`config.mk`:
```
export PLATFORM = ihp-sg13g2
export DESIGN_NAME = uart_tx_fifo
export DESIGN_NICKNAME = d
export VERILOG_FILES = /design/src/rtl/uart_pkg.sv /design/src/rtl/uart_fifo.sv /design/src/rtl/uart_tx_fifo.sv
export SDC_FILE = /design/constraint.sdc
export NUM_CORES = 1
export LEC_CHECK = 0
export ABC_AREA = 1
export BUFFER_PORTS_ARGS = -buffer_cell sg13g2_buf_2
export CORE_MARGIN = 35
export CORE_UTILIZATION = 60
export DETAILED_ROUTE_END_ITERATION = 8
export PLACE_DENSITY = 0.78
export SETUP_SLACK_MARGIN = 0.5
export SLEW_MARGIN = 15
export SYNTH_ARGS = -nofsm -noshare
export SYNTH_HDL_FRONTEND = slang
export SYNTH_HIERARCHICAL = 1
export SYNTH_SLANG_ARGS = --single-unit
```
`constraint.sdc`:
```
create_clock -name clk -period 1.55 [get_ports clk]
set_input_delay 0.155 -clock clk [delete_from_list [all_inputs] [get_ports clk]]
set_output_delay 0.155 -clock clk [all_outputs]
set_load 0.02 [all_outputs]
```
`src/rtl/uart_pkg.sv`:
```
// Shared types and helpers for the buffered UART transmitter.
//   state_t  : transmitter FSM states
//   PAR_*    : parity-mode encodings for the PARITY parameter
//   clog2    : ceiling log2, used to size counters and pointers
package uart_pkg;

   typedef enum logic [2:0] {
      ST_IDLE,
      ST_START,
      ST_DATA,
      ST_PARITY,
      ST_STOP
   } state_t;

   localparam int PAR_NONE = 0;
   localparam int PAR_ODD  = 1;
   localparam int PAR_EVEN = 2;

   function automatic int clog2(input int value);
      int r;
      int v;
      r = 0;
      v = value - 1;
      while (v > 0) begin
         r = r + 1;
         v = v >> 1;
      end
      return r;
   endfunction

endpackage

```
`src/rtl/uart_fifo.sv`:
```
// Synchronous TX FIFO with registered occupancy.
//   clk, rst        : clock, async active-low reset
//   push, push_data : write request; accepted when not full or popping this cycle
//   pop             : remove head entry (caller guarantees not empty)
//   head            : current head entry
//   count           : number of stored entries
//   full, empty     : occupancy flags
module uart_fifo
   import uart_pkg::*;
#(
   parameter int WIDTH = 8,
   parameter int DEPTH = 4
) (
   input  logic                    clk,
   input  logic                    rst,
   input  logic                    push,
   input  logic [WIDTH-1:0]        push_data,
   input  logic                    pop,
   output logic [WIDTH-1:0]        head,
   output logic [clog2(DEPTH):0]   count,
   output logic                    full,
   output logic                    empty
);

   localparam int PW = clog2(DEPTH);
   localparam int CW = PW + 1;
   localparam logic [CW-1:0] DEPTH_C = CW'(DEPTH);

   logic [WIDTH-1:0] mem [DEPTH];
   logic [PW-1:0]    wr_ptr;
   logic [PW-1:0]    rd_ptr;
   logic [CW-1:0]    count_nxt;
   logic             push_ok;
   logic             pop_ok;

   // A full FIFO still takes a write when the head leaves in the same cycle.
   assign push_ok = push && (!full || pop);
   assign pop_ok  = pop && !empty;
   assign empty   = (count == '0);
   assign head    = mem[rd_ptr];

   always_comb begin
      count_nxt = count;
      if (push_ok && !pop_ok) begin
         count_nxt = count + CW'(1);
      end else if (pop_ok && !push_ok) begin
         count_nxt = count - CW'(1);
      end
   end

   always_ff @(posedge clk or negedge rst) begin
      if (!rst) begin
         wr_ptr <= '0;
         rd_ptr <= '0;
         count  <= '0;
         full   <= 1'b0;
      end else begin
         if (push_ok) begin
            wr_ptr <= wr_ptr + PW'(1);
         end
         if (pop_ok) begin
            rd_ptr <= rd_ptr + PW'(1);
         end
         count <= count_nxt;
         full  <= (count_nxt == DEPTH_C);
      end
   end

   always_ff @(posedge clk) begin
      if (push_ok) begin
         mem[wr_ptr] <= push_data;
      end
   end

endmodule

```
`src/rtl/uart_tx_fifo.sv`:
```
// Buffered UART transmitter: bytes queue into a FIFO and are serialised
// start / data (LSB first) / optional parity / stop, gated on cts.
//   clk, rst  : clock, async active-low reset
//   wr_en     : write strobe, wr_data queued when accepted
//   cts       : clear-to-send, checked only when a frame could start
//   full      : FIFO full
//   count     : FIFO occupancy
//   overflow  : one-cycle pulse for a write dropped because the FIFO was full
//   busy      : transmitter not idle
//   rts       : high for the whole frame, start bit through last stop bit
//   txd       : serial output, idle high
//
// state     | meaning
// ----------+-----------------------------------------------
// ST_IDLE   | line high, waiting for queued data and cts
// ST_START  | start bit (low) for one bit period
// ST_DATA   | DATA_BITS data bits, LSB first
// ST_PARITY | parity bit (never entered when PARITY is none)
// ST_STOP   | stop bit(s) high; may chain directly into the next START
module uart_tx_fifo
   import uart_pkg::*;
#(
   parameter int BAUD_DIV   = 16,
   parameter int DATA_BITS  = 8,
   parameter int PARITY     = 0,
   parameter int STOP_BITS  = 1,
   parameter int FIFO_DEPTH = 4
) (
   input  logic                        clk,
   input  logic                        rst,
   input  logic                        wr_en,
   input  logic [DATA_BITS-1:0]        wr_data,
   input  logic                        cts,
   output logic                        full,
   output logic [clog2(FIFO_DEPTH):0]  count,
   output logic                        overflow,
   output logic                        busy,
   output logic                        rts,
   output logic                        txd
);

   if (BAUD_DIV < 2) begin : g_chk_baud
      $error("uart_tx_fifo: BAUD_DIV must be at least 2");
   end
   if (DATA_BITS < 5 || DATA_BITS > 8) begin : g_chk_data
      $error("uart_tx_fifo: DATA_BITS must be 5..8");
   end
   if (PARITY != PAR_NONE && PARITY != PAR_ODD && PARITY != PAR_EVEN) begin : g_chk_par
      $error("uart_tx_fifo: PARITY must be 0, 1 or 2");
   end
   if (STOP_BITS != 1 && STOP_BITS != 2) begin : g_chk_stop
      $error("uart_tx_fifo: STOP_BITS must be 1 or 2");
   end
   if (FIFO_DEPTH < 2 || (FIFO_DEPTH & (FIFO_DEPTH - 1)) != 0) begin : g_chk_depth
      $error("uart_tx_fifo: FIFO_DEPTH must be a power of two, at least 2");
   end

   localparam int BCW = clog2(STOP_BITS * BAUD_DIV);
   localparam int BTW = clog2(DATA_BITS);
   localparam logic [BCW-1:0] BIT_LAST  = BCW'(BAUD_DIV - 1);
   localparam logic [BCW-1:0] STOP_LAST = BCW'(STOP_BITS * BAUD_DIV - 1);
   localparam logic [BTW-1:0] DATA_LAST = BTW'(DATA_BITS - 1);

   state_t               state;
   state_t               state_nxt;
   logic [BCW-1:0]       baud_cnt;
   logic [BCW-1:0]       baud_nxt;
   logic [BTW-1:0]       bit_cnt;
   logic [BTW-1:0]       bit_nxt;
   logic [DATA_BITS-1:0] shift_q;
   logic [DATA_BITS-1:0] shift_nxt;
   logic [DATA_BITS-1:0] head;
   logic                 par_q;
   logic                 par_nxt;
   logic                 head_par;
   logic                 txd_nxt;
   logic                 pop;
   logic                 start_ok;
   logic                 fifo_empty;

   uart_fifo #(
      .WIDTH (DATA_BITS),
      .DEPTH (FIFO_DEPTH)
   ) u_fifo (
      .clk       (clk),
      .rst       (rst),
      .push      (wr_en),
      .push_data (wr_data),
      .pop       (pop),
      .head      (head),
      .count     (count),
      .full      (full),
      .empty     (fifo_empty)
   );

   assign start_ok = !fifo_empty && cts;
   // Parity is fixed when the byte is loaded so the shifter can be consumed freely.
   assign head_par = (PARITY == PAR_ODD) ? ~(^head) : (^head);
   assign busy     = (state != ST_IDLE);

   always_comb begin
      state_nxt = state;
      baud_nxt  = baud_cnt + BCW'(1);
      bit_nxt   = bit_cnt;
      shift_nxt = shift_q;
      par_nxt   = par_q;
      pop       = 1'b0;
      case (state)
         ST_IDLE: begin
            baud_nxt = '0;
            if (start_ok) begin
               pop       = 1'b1;
               shift_nxt = head;
               par_nxt   = head_par;
               state_nxt = ST_START;
            end
         end
         ST_START: begin
            if (baud_cnt == BIT_LAST) begin
               baud_nxt  = '0;
               bit_nxt   = '0;
               state_nxt = ST_DATA;
            end
         end
         ST_DATA: begin
            if (baud_cnt == BIT_LAST) begin
               baud_nxt = '0;
               if (bit_cnt == DATA_LAST) begin
                  state_nxt = (PARITY != PAR_NONE) ? ST_PARITY : ST_STOP;
               end else begin
                  bit_nxt   = bit_cnt + BTW'(1);
                  shift_nxt = shift_q >> 1;
               end
            end
         end
         ST_PARITY: begin
            if (baud_cnt == BIT_LAST) begin
               baud_nxt  = '0;
               state_nxt = ST_STOP;
            end
         end
         ST_STOP: begin
            if (baud_cnt == STOP_LAST) begin
               baud_nxt = '0;
               // Chaining straight into START keeps queued frames gap-free.
               if (start_ok) begin
                  pop       = 1'b1;
                  shift_nxt = head;
                  par_nxt   = head_par;
                  state_nxt = ST_START;
               end else begin
                  state_nxt = ST_IDLE;
               end
            end
         end
         default: begin
            baud_nxt  = '0;
            state_nxt = ST_IDLE;
         end
      endcase
   end

   // txd is derived from the next state so the pin is a clean flop output.
   always_comb begin
      txd_nxt = 1'b1;
      case (state_nxt)
         ST_START:  txd_nxt = 1'b0;
         ST_DATA:   txd_nxt = shift_nxt[0];
         ST_PARITY: txd_nxt = par_nxt;
         default:   txd_nxt = 1'b1;
      endcase
   end

   always_ff @(posedge clk or negedge rst) begin
      if (!rst) begin
         state    <= ST_IDLE;
         baud_cnt <= '0;
         bit_cnt  <= '0;
         shift_q  <= '0;
         par_q    <= 1'b0;
         txd      <= 1'b1;
         rts      <= 1'b0;
         overflow <= 1'b0;
      end else begin
         state    <= state_nxt;
         baud_cnt <= baud_nxt;
         bit_cnt  <= bit_nxt;
         shift_q  <= shift_nxt;
         par_q    <= par_nxt;
         txd      <= txd_nxt;
         rts      <= (state_nxt != ST_IDLE);
         overflow <= wr_en && full && !pop;
      end
   end

endmodule

```
==> report_table.html, run 1 <==
<table>
<tr><th>Metric</th><th>Value</th></tr>
<tr><th colspan="2">Setup path</th></tr>
<tr><td>Critical Path End Type</td><td>register</td></tr>
<tr><td>Required time of the critical path</td><td>1750 ps</td></tr>
<tr><td>Startpoint Class</td><td>register</td></tr>
<tr><td>WS Path Type</td><td>reg -&gt; reg</td></tr>
<tr><td>Register-to-Register Setup Slack</td><td>130 ps</td></tr>
<tr><td>RR Startpoint</td><td>baud_cnt[0]$_DFF_PN0_</td></tr>
<tr><td>Arrival time worst endpoint</td><td>1620 ps</td></tr>
<tr><td>Logic depth of the worst register-to-register path</td><td>13</td></tr>
<tr><td>Biggest fanout along the worst timing path</td><td>5</td></tr>
<tr><td>Endpoint of the worst register-to-register path</td><td>u_fifo/mem[2][0]$_DFFE_PP_</td></tr>
<tr><th colspan="2">Yosys</th></tr>
<tr><td>Cell count after synthesis</td><td>349</td></tr>
<tr><td>Leading cell types by total area after synthesis</td><td>sg13g2_dfrbpq_1 (54%), sg13g2_nand2_1 (9.7%), sg13g2_o21ai_1 (6.3%), sg13g2_a21oi_1 (3.9%), sg13g2_inv_1 (3.6%)</td></tr>
<tr><td>Post-Synthesis Mean Instance Area</td><td>16.1 µm²</td></tr>
<tr><td>Number of distinct library cell variants in the gate-level netlist after synthesis</td><td>29</td></tr>
<tr><td>Number of register bits inferred by synthesis</td><td>62</td></tr>
<tr><td>Proportion of netlist area held by the largest area contributor</td><td>roughly 54%</td></tr>
<tr><td>Synth Flop Type</td><td>sg13g2_dfrbpq_1</td></tr>
<tr><td>Most frequent cells after synthesis</td><td>sg13g2_nand2_1 (75), sg13g2_dfrbpq_1 (62), sg13g2_o21ai_1 (39)</td></tr>
<tr><td>Number of warning messages in the yosys log</td><td>4</td></tr>
<tr><td>Cell area after synthesis</td><td>0.00561 mm²</td></tr>
<tr><td>Most common cell in the netlist</td><td>sg13g2_nand2_1</td></tr>
<tr><td>Biggest area consumer among synthesized cells</td><td>sg13g2_dfrbpq_1</td></tr>
<tr><td>Sequential-to-total area share from yosys stat</td><td>a little over half</td></tr>
<tr><th colspan="2">Timing</th></tr>
<tr><td>Portion of the clock cycle consumed by the worst path in the final layout</td><td>91.6%</td></tr>
<tr><td>Setup TNS</td><td>0 ps</td></tr>
<tr><td>Slew headroom</td><td>88.7%</td></tr>
<tr><td>Final count of hold timing violations</td><td>0</td></tr>
<tr><td>Max-fanout violation count</td><td>1</td></tr>
<tr><td>Min cycle time layout</td><td>1420 ps</td></tr>
<tr><td>RSZ-0062 raised after global routing</td><td>true</td></tr>
<tr><td>Actual transition at the worst max-transition pin</td><td>between 200 and 300 ps</td></tr>
<tr><td>Layout Skew</td><td>approximately 7.5 ps</td></tr>
<tr><td>FMAX</td><td>around 700 MHz</td></tr>
<tr><td>Worst path setup slack after routing</td><td>130 ps</td></tr>
<tr><td>Pins Over Slew Limit</td><td>0</td></tr>
<tr><td>Final setup vio count</td><td>0</td></tr>
<tr><th colspan="2">GRT</th></tr>
<tr><td>GRT Overall Usage</td><td>between 5 and 6%</td></tr>
<tr><td>Residual overflow from global routing</td><td>0</td></tr>
<tr><td>Global-route wire length before repair</td><td>about 17 mm</td></tr>
<tr><td>Initial antenna violation count</td><td>0</td></tr>
<tr><td>Number of global-route vias before repair</td><td>2842</td></tr>
<tr><td>Pin count of the biggest net entering global routing</td><td>17</td></tr>
<tr><th colspan="2">Power</th></tr>
<tr><td>Combinational share of power</td><td>about a quarter</td></tr>
<tr><td>Static leakage</td><td>138 nW</td></tr>
<tr><td>Pint</td><td>4.40 mW</td></tr>
<tr><td>Clock share of power</td><td>23.1%</td></tr>
<tr><td>Pwr Density</td><td>759 mW/mm²</td></tr>
<tr><td>Power share of the sequential group</td><td>50.5%</td></tr>
<tr><td>Net Sw Power</td><td>1.49 mW</td></tr>
<tr><td>Pwr Total</td><td>between 5 and 6 mW</td></tr>
<tr><td>Proportion of total power due to net switching</td><td>25.3%</td></tr>
<tr><td>Maximum resistive drop on vdd</td><td>approximately 6.2 mV</td></tr>
<tr><th colspan="2">Run</th></tr>
<tr><td>Count of max-cap constraint violations</td><td>0</td></tr>
<tr><th colspan="2">Final layout</th></tr>
<tr><td>Diode insertion count for antenna repair</td><td>0</td></tr>
<tr><td>Total of fill cells in the finished design</td><td>259</td></tr>
<tr><td>Non-Filler Instances</td><td>528</td></tr>
<tr><td>Post-route cell area</td><td>0.00775 mm²</td></tr>
<tr><td>Fraction of layout cells with a size suffix above 1</td><td>29.2%</td></tr>
<tr><td>Number of nets in the layout</td><td>527</td></tr>
<tr><td>Area growth, synth to finish</td><td>38.1%</td></tr>
<tr><th colspan="2">Placed design</th></tr>
<tr><td>Number of instances in the placed design</td><td>414</td></tr>
<tr><td>Routability-driven placement congestion ratio</td><td>0.488</td></tr>
<tr><td>Area post-placement</td><td>0.00605 mm²</td></tr>
<tr><td>Half-perimeter wire length after placement</td><td>a little under 7 mm</td></tr>
<tr><td>Worst slack at placement</td><td>116 ps</td></tr>
<tr><td>Buffers added on ports</td><td>19</td></tr>
<tr><th colspan="2">CTS</th></tr>
<tr><td>Clock tree from TritonCTS</td><td>done</td></tr>
<tr><td>Clock latency on the worst-skew pair</td><td>340 ps</td></tr>
<tr><td>Clock tree buffer depth</td><td>2</td></tr>
<tr><td>Inserted Clock Buffers</td><td>17</td></tr>
<tr><td>Clk Tree Root Cell</td><td>sg13g2_buf_4</td></tr>
<tr><td>Clock transition at path regs</td><td>40 ps</td></tr>
<tr><td>Post-cts hold buffer count</td><td>0</td></tr>
<tr><td>Max H-tree Level</td><td>4</td></tr>
<tr><td>Sinks on the clock net</td><td>62</td></tr>
<tr><th colspan="2">Drt</th></tr>
<tr><td>Routed wirelength normalized by instance count</td><td>about 25 µm</td></tr>
<tr><td>Total number of vias</td><td>roughly 3200</td></tr>
<tr><td>WL final</td><td>around 13 mm</td></tr>
<tr><td>DRC violations left</td><td>0</td></tr>
<tr><td>Initial DRT Pass Iterations</td><td>4</td></tr>
<tr><td>Vias per Instance</td><td>approximately 6.0</td></tr>
<tr><td>Detailed router's first-iteration violation count</td><td>288</td></tr>
<tr><td>Count of antenna-violating nets left after detailed routing</td><td>0</td></tr>
<tr><th colspan="2">Min path</th></tr>
<tr><td>Number of cells on the worst hold path</td><td>2</td></tr>
<tr><td>Source of the worst hold timing path</td><td>wr_en</td></tr>
<tr><td>Endpoint with the worst hold slack</td><td>overflow$_DFF_PN0_</td></tr>
<tr><td>HP Class</td><td>in -&gt; reg</td></tr>
<tr><th colspan="2">Floorplanning</th></tr>
<tr><td>Initial core utilization</td><td>64.1%</td></tr>
<tr><td>Count of standard-cell rows</td><td>24</td></tr>
<tr><td>Well-Tap Cells</td><td>0</td></tr>
<tr><td>Die Span Y</td><td>167 µm</td></tr>
<tr><td>Die ar.</td><td>roughly 0.028 mm²</td></tr>
<tr><td>Placeable Area</td><td>0.00875 mm²</td></tr>
<tr><td>Die width</td><td>between 150 and 200 µm</td></tr>
<tr><td>Ports placed on the boundary</td><td>20</td></tr>
<tr><th colspan="2">Run status</th></tr>
<tr><td>Run status</td><td>complete, but fails checks</td></tr>
<tr><td>Failing checks</td><td>max-fanout violations</td></tr>
</table>
registers in the layout, indices dropped and copies added (netlist names):
name	count
baud_cnt	4
bit_cnt	3
overflow	1
par_q	1
rts	1
shift_q	8
state	3
txd	1
u_fifo/count	3
u_fifo/full	1
u_fifo/mem	32
u_fifo/rd_ptr	2
u_fifo/wr_ptr	2
per-stage QoR:
stage	utilization (%)	hold WS [ps]
6_report	88.5	47.7
5_1_grt	88.5	17.5
4_1_cts	83.7	20.7
3_5_place_dp	69.1	276
3_3_place_gp	69.1	269
2_1_floorplan	-	251
cell usage in the layout (no fill, tap or decap), drive strengths merged:
cell type / count
a21oi: 25
a22oi: 14
and2: 1
and3: 2
buf: 158
dfrbpq: 62
inv: 45
nand2: 82
nand2b: 7
nand3: 15
nand4: 2
nor2: 23
nor2b: 2
nor3: 7
o21ai: 39
tiehi: 32
xnor2: 9
xor2: 3
kinds of logic after synthesis:
group,synth area share [%]
AO/OA/AOI/OAI,13.2
buffers and inverters,8.83
XOR/XNOR,3.11
flip-flops,54.1
other,0.129
AND/OR/NAND/NOR,20.6
timing repair:
item / 4_1_cts / 5_1_grt
resized for setup: 63 / 45
setup endpoints to repair: 52 / 57
pin swaps: 33 / 24
setup buffers: 59 / 23
how the worst max path moves through the flow:
stage,from,end,slack [ps],depth (start not counted)
after floorplan,u_fifo/count[1]$_DFF_PN0_,u_fifo/mem[2][0]$_DFFE_PP_,230,13
after global placement,state[0]$_DFF_PN0_,u_fifo/full$_DFF_PN0_,190,14
after detailed placement,state[1]$_DFF_PN0_,u_fifo/full$_DFF_PN0_,120,14
after CTS,u_fifo/count[0]$_DFF_PN0_,u_fifo/mem[0][4]$_DFFE_PP_,270,13
after global routing,baud_cnt[0]$_DFF_PN0_,u_fifo/mem[2][0]$_DFFE_PP_,40,12
final,baud_cnt[0]$_DFF_PN0_,u_fifo/mem[2][0]$_DFFE_PP_,130,13
layer usage:
layer   track usage [%]  routed length [µm]  vias up
Metal4            0.342                1180        5
Metal2             13.9                7010     1469
Metal3             7.81                5040      199
Metal5                0                  42        -
Metal1                -                   -     1502
critical path: stages (launching register included):
cell and delay, ps:
sg13g2_dfrbpq_2 200, sg13g2_nand2_2 80, sg13g2_nor2_2 110, sg13g2_nand2_2 90, sg13g2_nand2_1 90, sg13g2_nand2_2 80, sg13g2_inv_4 50, sg13g2_inv_4 30
sg13g2_a21oi_2 120, sg13g2_nand3_1 120, sg13g2_buf_4 130, sg13g2_buf_8 90, sg13g2_nand2_1 50, sg13g2_o21ai_1 80
cell type report:
| type | count | area (µm²) | share of cell area, % |
|---|---|---|---|
| sequential | 62 | 3050 | 39.4 |
| clock inverter | 2 | 10.9 | 0.140 |
| clock buffer | 30 | 486 | 6.27 |
| tie | 32 | 232 | 3.00 |
| inverter | 43 | 301 | 3.89 |
| multi-input combinational | 231 | 2230 | 28.8 |
| timing repair buffer | 128 | 1430 | 18.5 |
power groups by stage:
stage                     clock network, mW  logic [mW]  registers (mW)
after floorplan                           0       0.762            2.93
after detailed placement                  0       0.929            2.97
final                                  1.36        1.55            2.97
after global placement                    0       0.892            2.97
after global routing                   1.44        1.68            3.00
after CTS                              1.36        1.24            2.95
No activity file was read; power rests on OpenSTA's default activity.
==> inputs of run 2 (changes only) <==
--- a/config.mk
+++ b/config.mk
@@ -10,7 +10,7 @@
 export CORE_MARGIN = 35
 export CORE_UTILIZATION = 60
 export DETAILED_ROUTE_END_ITERATION = 8
-export PLACE_DENSITY = 0.78
+export PLACE_DENSITY_LB_ADDON = 0.15
 export SETUP_SLACK_MARGIN = 0.5
 export SLEW_MARGIN = 15
 export SYNTH_ARGS = -nofsm -noshare
==> report_table.html, run 2 (synthesized netlist as in run 1, its figures left out) <==
<table>
<tr><th>Metric</th><th>Value</th></tr>
<tr><th colspan="2">Run status</th></tr>
<tr><td>Run status</td><td>complete, but fails checks</td></tr>
<tr><td>Failing checks</td><td>max-fanout violations</td></tr>
<tr><th colspan="2">Final layout</th></tr>
<tr><td>Post-route cell area</td><td>0.00773 mm²</td></tr>
<tr><td>Number of nets in the layout</td><td>527</td></tr>
<tr><td>Register area</td><td>0.00305 mm²</td></tr>
<tr><td>Area growth, synth to finish</td><td>37.7%</td></tr>
<tr><td>Diode insertion count for antenna repair</td><td>0</td></tr>
<tr><td>Fraction of layout cells with a size suffix above 1</td><td>a little under 30%</td></tr>
<tr><td>Top library cells by usage in the layout, fill and taps aside</td><td>sg13g2_buf_1 (80), sg13g2_dfrbpq_1 (53), sg13g2_nand2_1 (51)</td></tr>
<tr><td>Area occupied by multi-input gates</td><td>between 0.002 and 0.0025 mm²</td></tr>
<tr><td>Largest Register</td><td>u_fifo/mem</td></tr>
<tr><td>Biggest registers after layout</td><td>u_fifo/mem x32, shift_q x8, baud_cnt x4</td></tr>
<tr><td>Most common cell after layout, fill and taps aside</td><td>sg13g2_buf_1</td></tr>
<tr><td>Total of fill cells in the finished design</td><td>260</td></tr>
<tr><td>Max FFs per register</td><td>32</td></tr>
<tr><th colspan="2">GRT</th></tr>
<tr><td>GRT Overall Usage</td><td>5.98%</td></tr>
<tr><td>Pin count of the biggest net entering global routing</td><td>17</td></tr>
<tr><td>Global-route wire length before repair</td><td>19.3 mm</td></tr>
<tr><td>Initial antenna violation count</td><td>0</td></tr>
<tr><td>Residual overflow from global routing</td><td>0</td></tr>
<tr><td>Number of global-route vias before repair</td><td>2929</td></tr>
<tr><th colspan="2">Setup path</th></tr>
<tr><td>Critical Path End Type</td><td>register</td></tr>
<tr><td>Launch point of the worst path</td><td>u_fifo/count[1]$_DFF_PN0_</td></tr>
<tr><td>Startpoint Class</td><td>register</td></tr>
<tr><td>RR Startpoint</td><td>u_fifo/count[1]$_DFF_PN0_</td></tr>
<tr><td>Biggest fanout along the worst timing path</td><td>3</td></tr>
<tr><td>Arrival time worst endpoint</td><td>around 1600 ps</td></tr>
<tr><td>WS Path Type</td><td>reg -&gt; reg</td></tr>
<tr><td>Required time of the critical path</td><td>approximately 1800 ps</td></tr>
<tr><th colspan="2">Placed design</th></tr>
<tr><td>Area post-placement</td><td>0.00605 mm²</td></tr>
<tr><td>Buffers added on ports</td><td>19</td></tr>
<tr><td>Half-perimeter wire length after placement</td><td>slightly below 7 mm</td></tr>
<tr><td>Routability-driven placement congestion ratio</td><td>0.489</td></tr>
<tr><th colspan="2">CTS</th></tr>
<tr><td>Clock transition at path regs</td><td>30 ps</td></tr>
<tr><td>Inserted Clock Buffers</td><td>17</td></tr>
<tr><td>Post-cts hold buffer count</td><td>0</td></tr>
<tr><td>Clock latency on the worst-skew pair</td><td>340 ps</td></tr>
<tr><td>Clock tree buffer depth</td><td>2</td></tr>
<tr><td>Clock tree from TritonCTS</td><td>done</td></tr>
<tr><td>Max H-tree Level</td><td>4</td></tr>
<tr><td>Clk Tree Root Cell</td><td>sg13g2_buf_4</td></tr>
<tr><td>Sinks on the clock net</td><td>62</td></tr>
<tr><th colspan="2">Floorplanning</th></tr>
<tr><td>Die ar.</td><td>0.0278 mm²</td></tr>
<tr><td>Ports placed on the boundary</td><td>20</td></tr>
<tr><td>Well-Tap Cells</td><td>0</td></tr>
<tr><td>Die width</td><td>approximately 170 µm</td></tr>
<tr><td>Count of standard-cell rows</td><td>24</td></tr>
<tr><td>Die Span Y</td><td>167 µm</td></tr>
<tr><td>Placeable Area</td><td>0.00875 mm²</td></tr>
<tr><td>Initial core utilization</td><td>64.1%</td></tr>
<tr><th colspan="2">Timing</th></tr>
<tr><td>Final setup vio count</td><td>0</td></tr>
<tr><td>FMAX</td><td>707 MHz</td></tr>
<tr><td>RSZ-0062 raised after global routing</td><td>true</td></tr>
<tr><td>Pins Over Slew Limit</td><td>0</td></tr>
<tr><td>Min cycle time layout</td><td>1410 ps</td></tr>
<tr><td>Layout Skew</td><td>7.89 ps</td></tr>
<tr><td>Portion of the clock cycle consumed by the worst path in the final layout</td><td>about nine tenths</td></tr>
<tr><td>Setup TNS</td><td>0 ps</td></tr>
<tr><td>Slew headroom</td><td>between 80% and 90%</td></tr>
<tr><td>Actual transition at the worst max-transition pin</td><td>259 ps</td></tr>
<tr><td>Final count of hold timing violations</td><td>0</td></tr>
<tr><td>Max-fanout violation count</td><td>1</td></tr>
<tr><th colspan="2">Drt</th></tr>
<tr><td>WL final</td><td>13.5 mm</td></tr>
<tr><td>Initial DRT Pass Iterations</td><td>5</td></tr>
<tr><td>Total number of vias</td><td>about 3200</td></tr>
<tr><td>Vias per Instance</td><td>6.14</td></tr>
<tr><td>DRC violations left</td><td>0</td></tr>
<tr><td>Routed wirelength normalized by instance count</td><td>25.6 µm</td></tr>
<tr><td>Detailed router's first-iteration violation count</td><td>265</td></tr>
<tr><td>Count of antenna-violating nets left after detailed routing</td><td>0</td></tr>
<tr><th colspan="2">Power</th></tr>
<tr><td>Maximum resistive drop on vdd</td><td>around 9.2 mV</td></tr>
<tr><td>Pwr Density</td><td>762 mW/mm²</td></tr>
<tr><td>Static leakage</td><td>138 nW</td></tr>
<tr><td>Pwr Total</td><td>between 5 and 6 mW</td></tr>
<tr><th colspan="2">Min path</th></tr>
<tr><td>Source of the worst hold timing path</td><td>wr_en</td></tr>
<tr><td>HP Class</td><td>in -&gt; reg</td></tr>
<tr><th colspan="2">Run</th></tr>
<tr><td>Count of max-cap constraint violations</td><td>0</td></tr>
</table>
-- run 2: changes by cell type in the layout (fill, tap and decap cells not counted), moves of 3 or more --
cell / change
sg13g2_buf_8: -6
sg13g2_nand2_2: +7
sg13g2_nand2_1: -7
sg13g2_buf_2: +3
-- run 2: layer usage --
metal	GRT usage (%)	routed length, µm	up-vias
Metal5	0	19	-
Metal4	0.638	1170	6
Metal3	8.55	5210	186
Metal2	15.6	7100	1555
Metal1	-	-	1496
-- run 2: power by group --
| part | total, mW | internal, mW | switching (mW) |
|---|---|---|---|
| Sequential | 2.97 | 2.76 | 0.212 |
| Combinational | 1.54 | 0.738 | 0.797 |
| Clock | 1.38 | 0.875 | 0.503 |
-- run 2: final timing paths --
kind                                                end  slack (ps)  depth (start not counted)
setup / recovery                  u_fifo/full$_DFF_PN0_         140                         14
min in group asynchronous  u_fifo/rd_ptr[0]$_DFFE_PN0P_          90                          1
setup reg to reg                  u_fifo/full$_DFF_PN0_         140                         14
hold / removal                       overflow$_DFF_PN0_          50                          2
hold reg to reg                   baud_cnt[0]$_DFF_PN0_         270                          1
max in group asynchronous  u_fifo/wr_ptr[0]$_DFFE_PN0P_        1040                          3
-- run 2: final cells by class --
cell class	count	share of cell area, %
flip-flops and latches	62	39.5
multi-input cells	231	28.9
repair buffers	128	18.3
clock buffers	30	6.29
inverters	43	3.78
tie cells	32	3.01
clock inverters	2	0.141
-- run 2: through the flow --
step	setup slack, ps	cells	util, %	hold slack (ps)
2_1_floorplan	227	380	-	251
3_3_place_gp	175	413	69.1	270
3_5_place_dp	140	413	69.1	278
4_1_cts	268	505	84.2	24.5
5_1_grt	88.8	528	88.3	21.8
6_report	136	528	88.3	48.0
-- run 2: worst max-delay path, stage by stage, from the launching register on --
cell	delay, ps
sg13g2_dfrbpq_2	190
sg13g2_nor2_2	100
sg13g2_nand2_2	80
sg13g2_buf_1	80
sg13g2_buf_1	70
sg13g2_buf_1	70
sg13g2_buf_1	70
sg13g2_buf_1	70
sg13g2_buf_2	90
sg13g2_nand2_2	50
sg13g2_buf_1	90
sg13g2_nand3_1	100
sg13g2_nand2_1	70
sg13g2_nand2_2	70
sg13g2_nor3_2	90
-- run 2: repair_timing --
action | CTS | global route
endpoints found under the setup margin | 51 | 58
pin swaps | 39 | 40
resized for setup | 56 | 36
setup buffers | 60 | 23
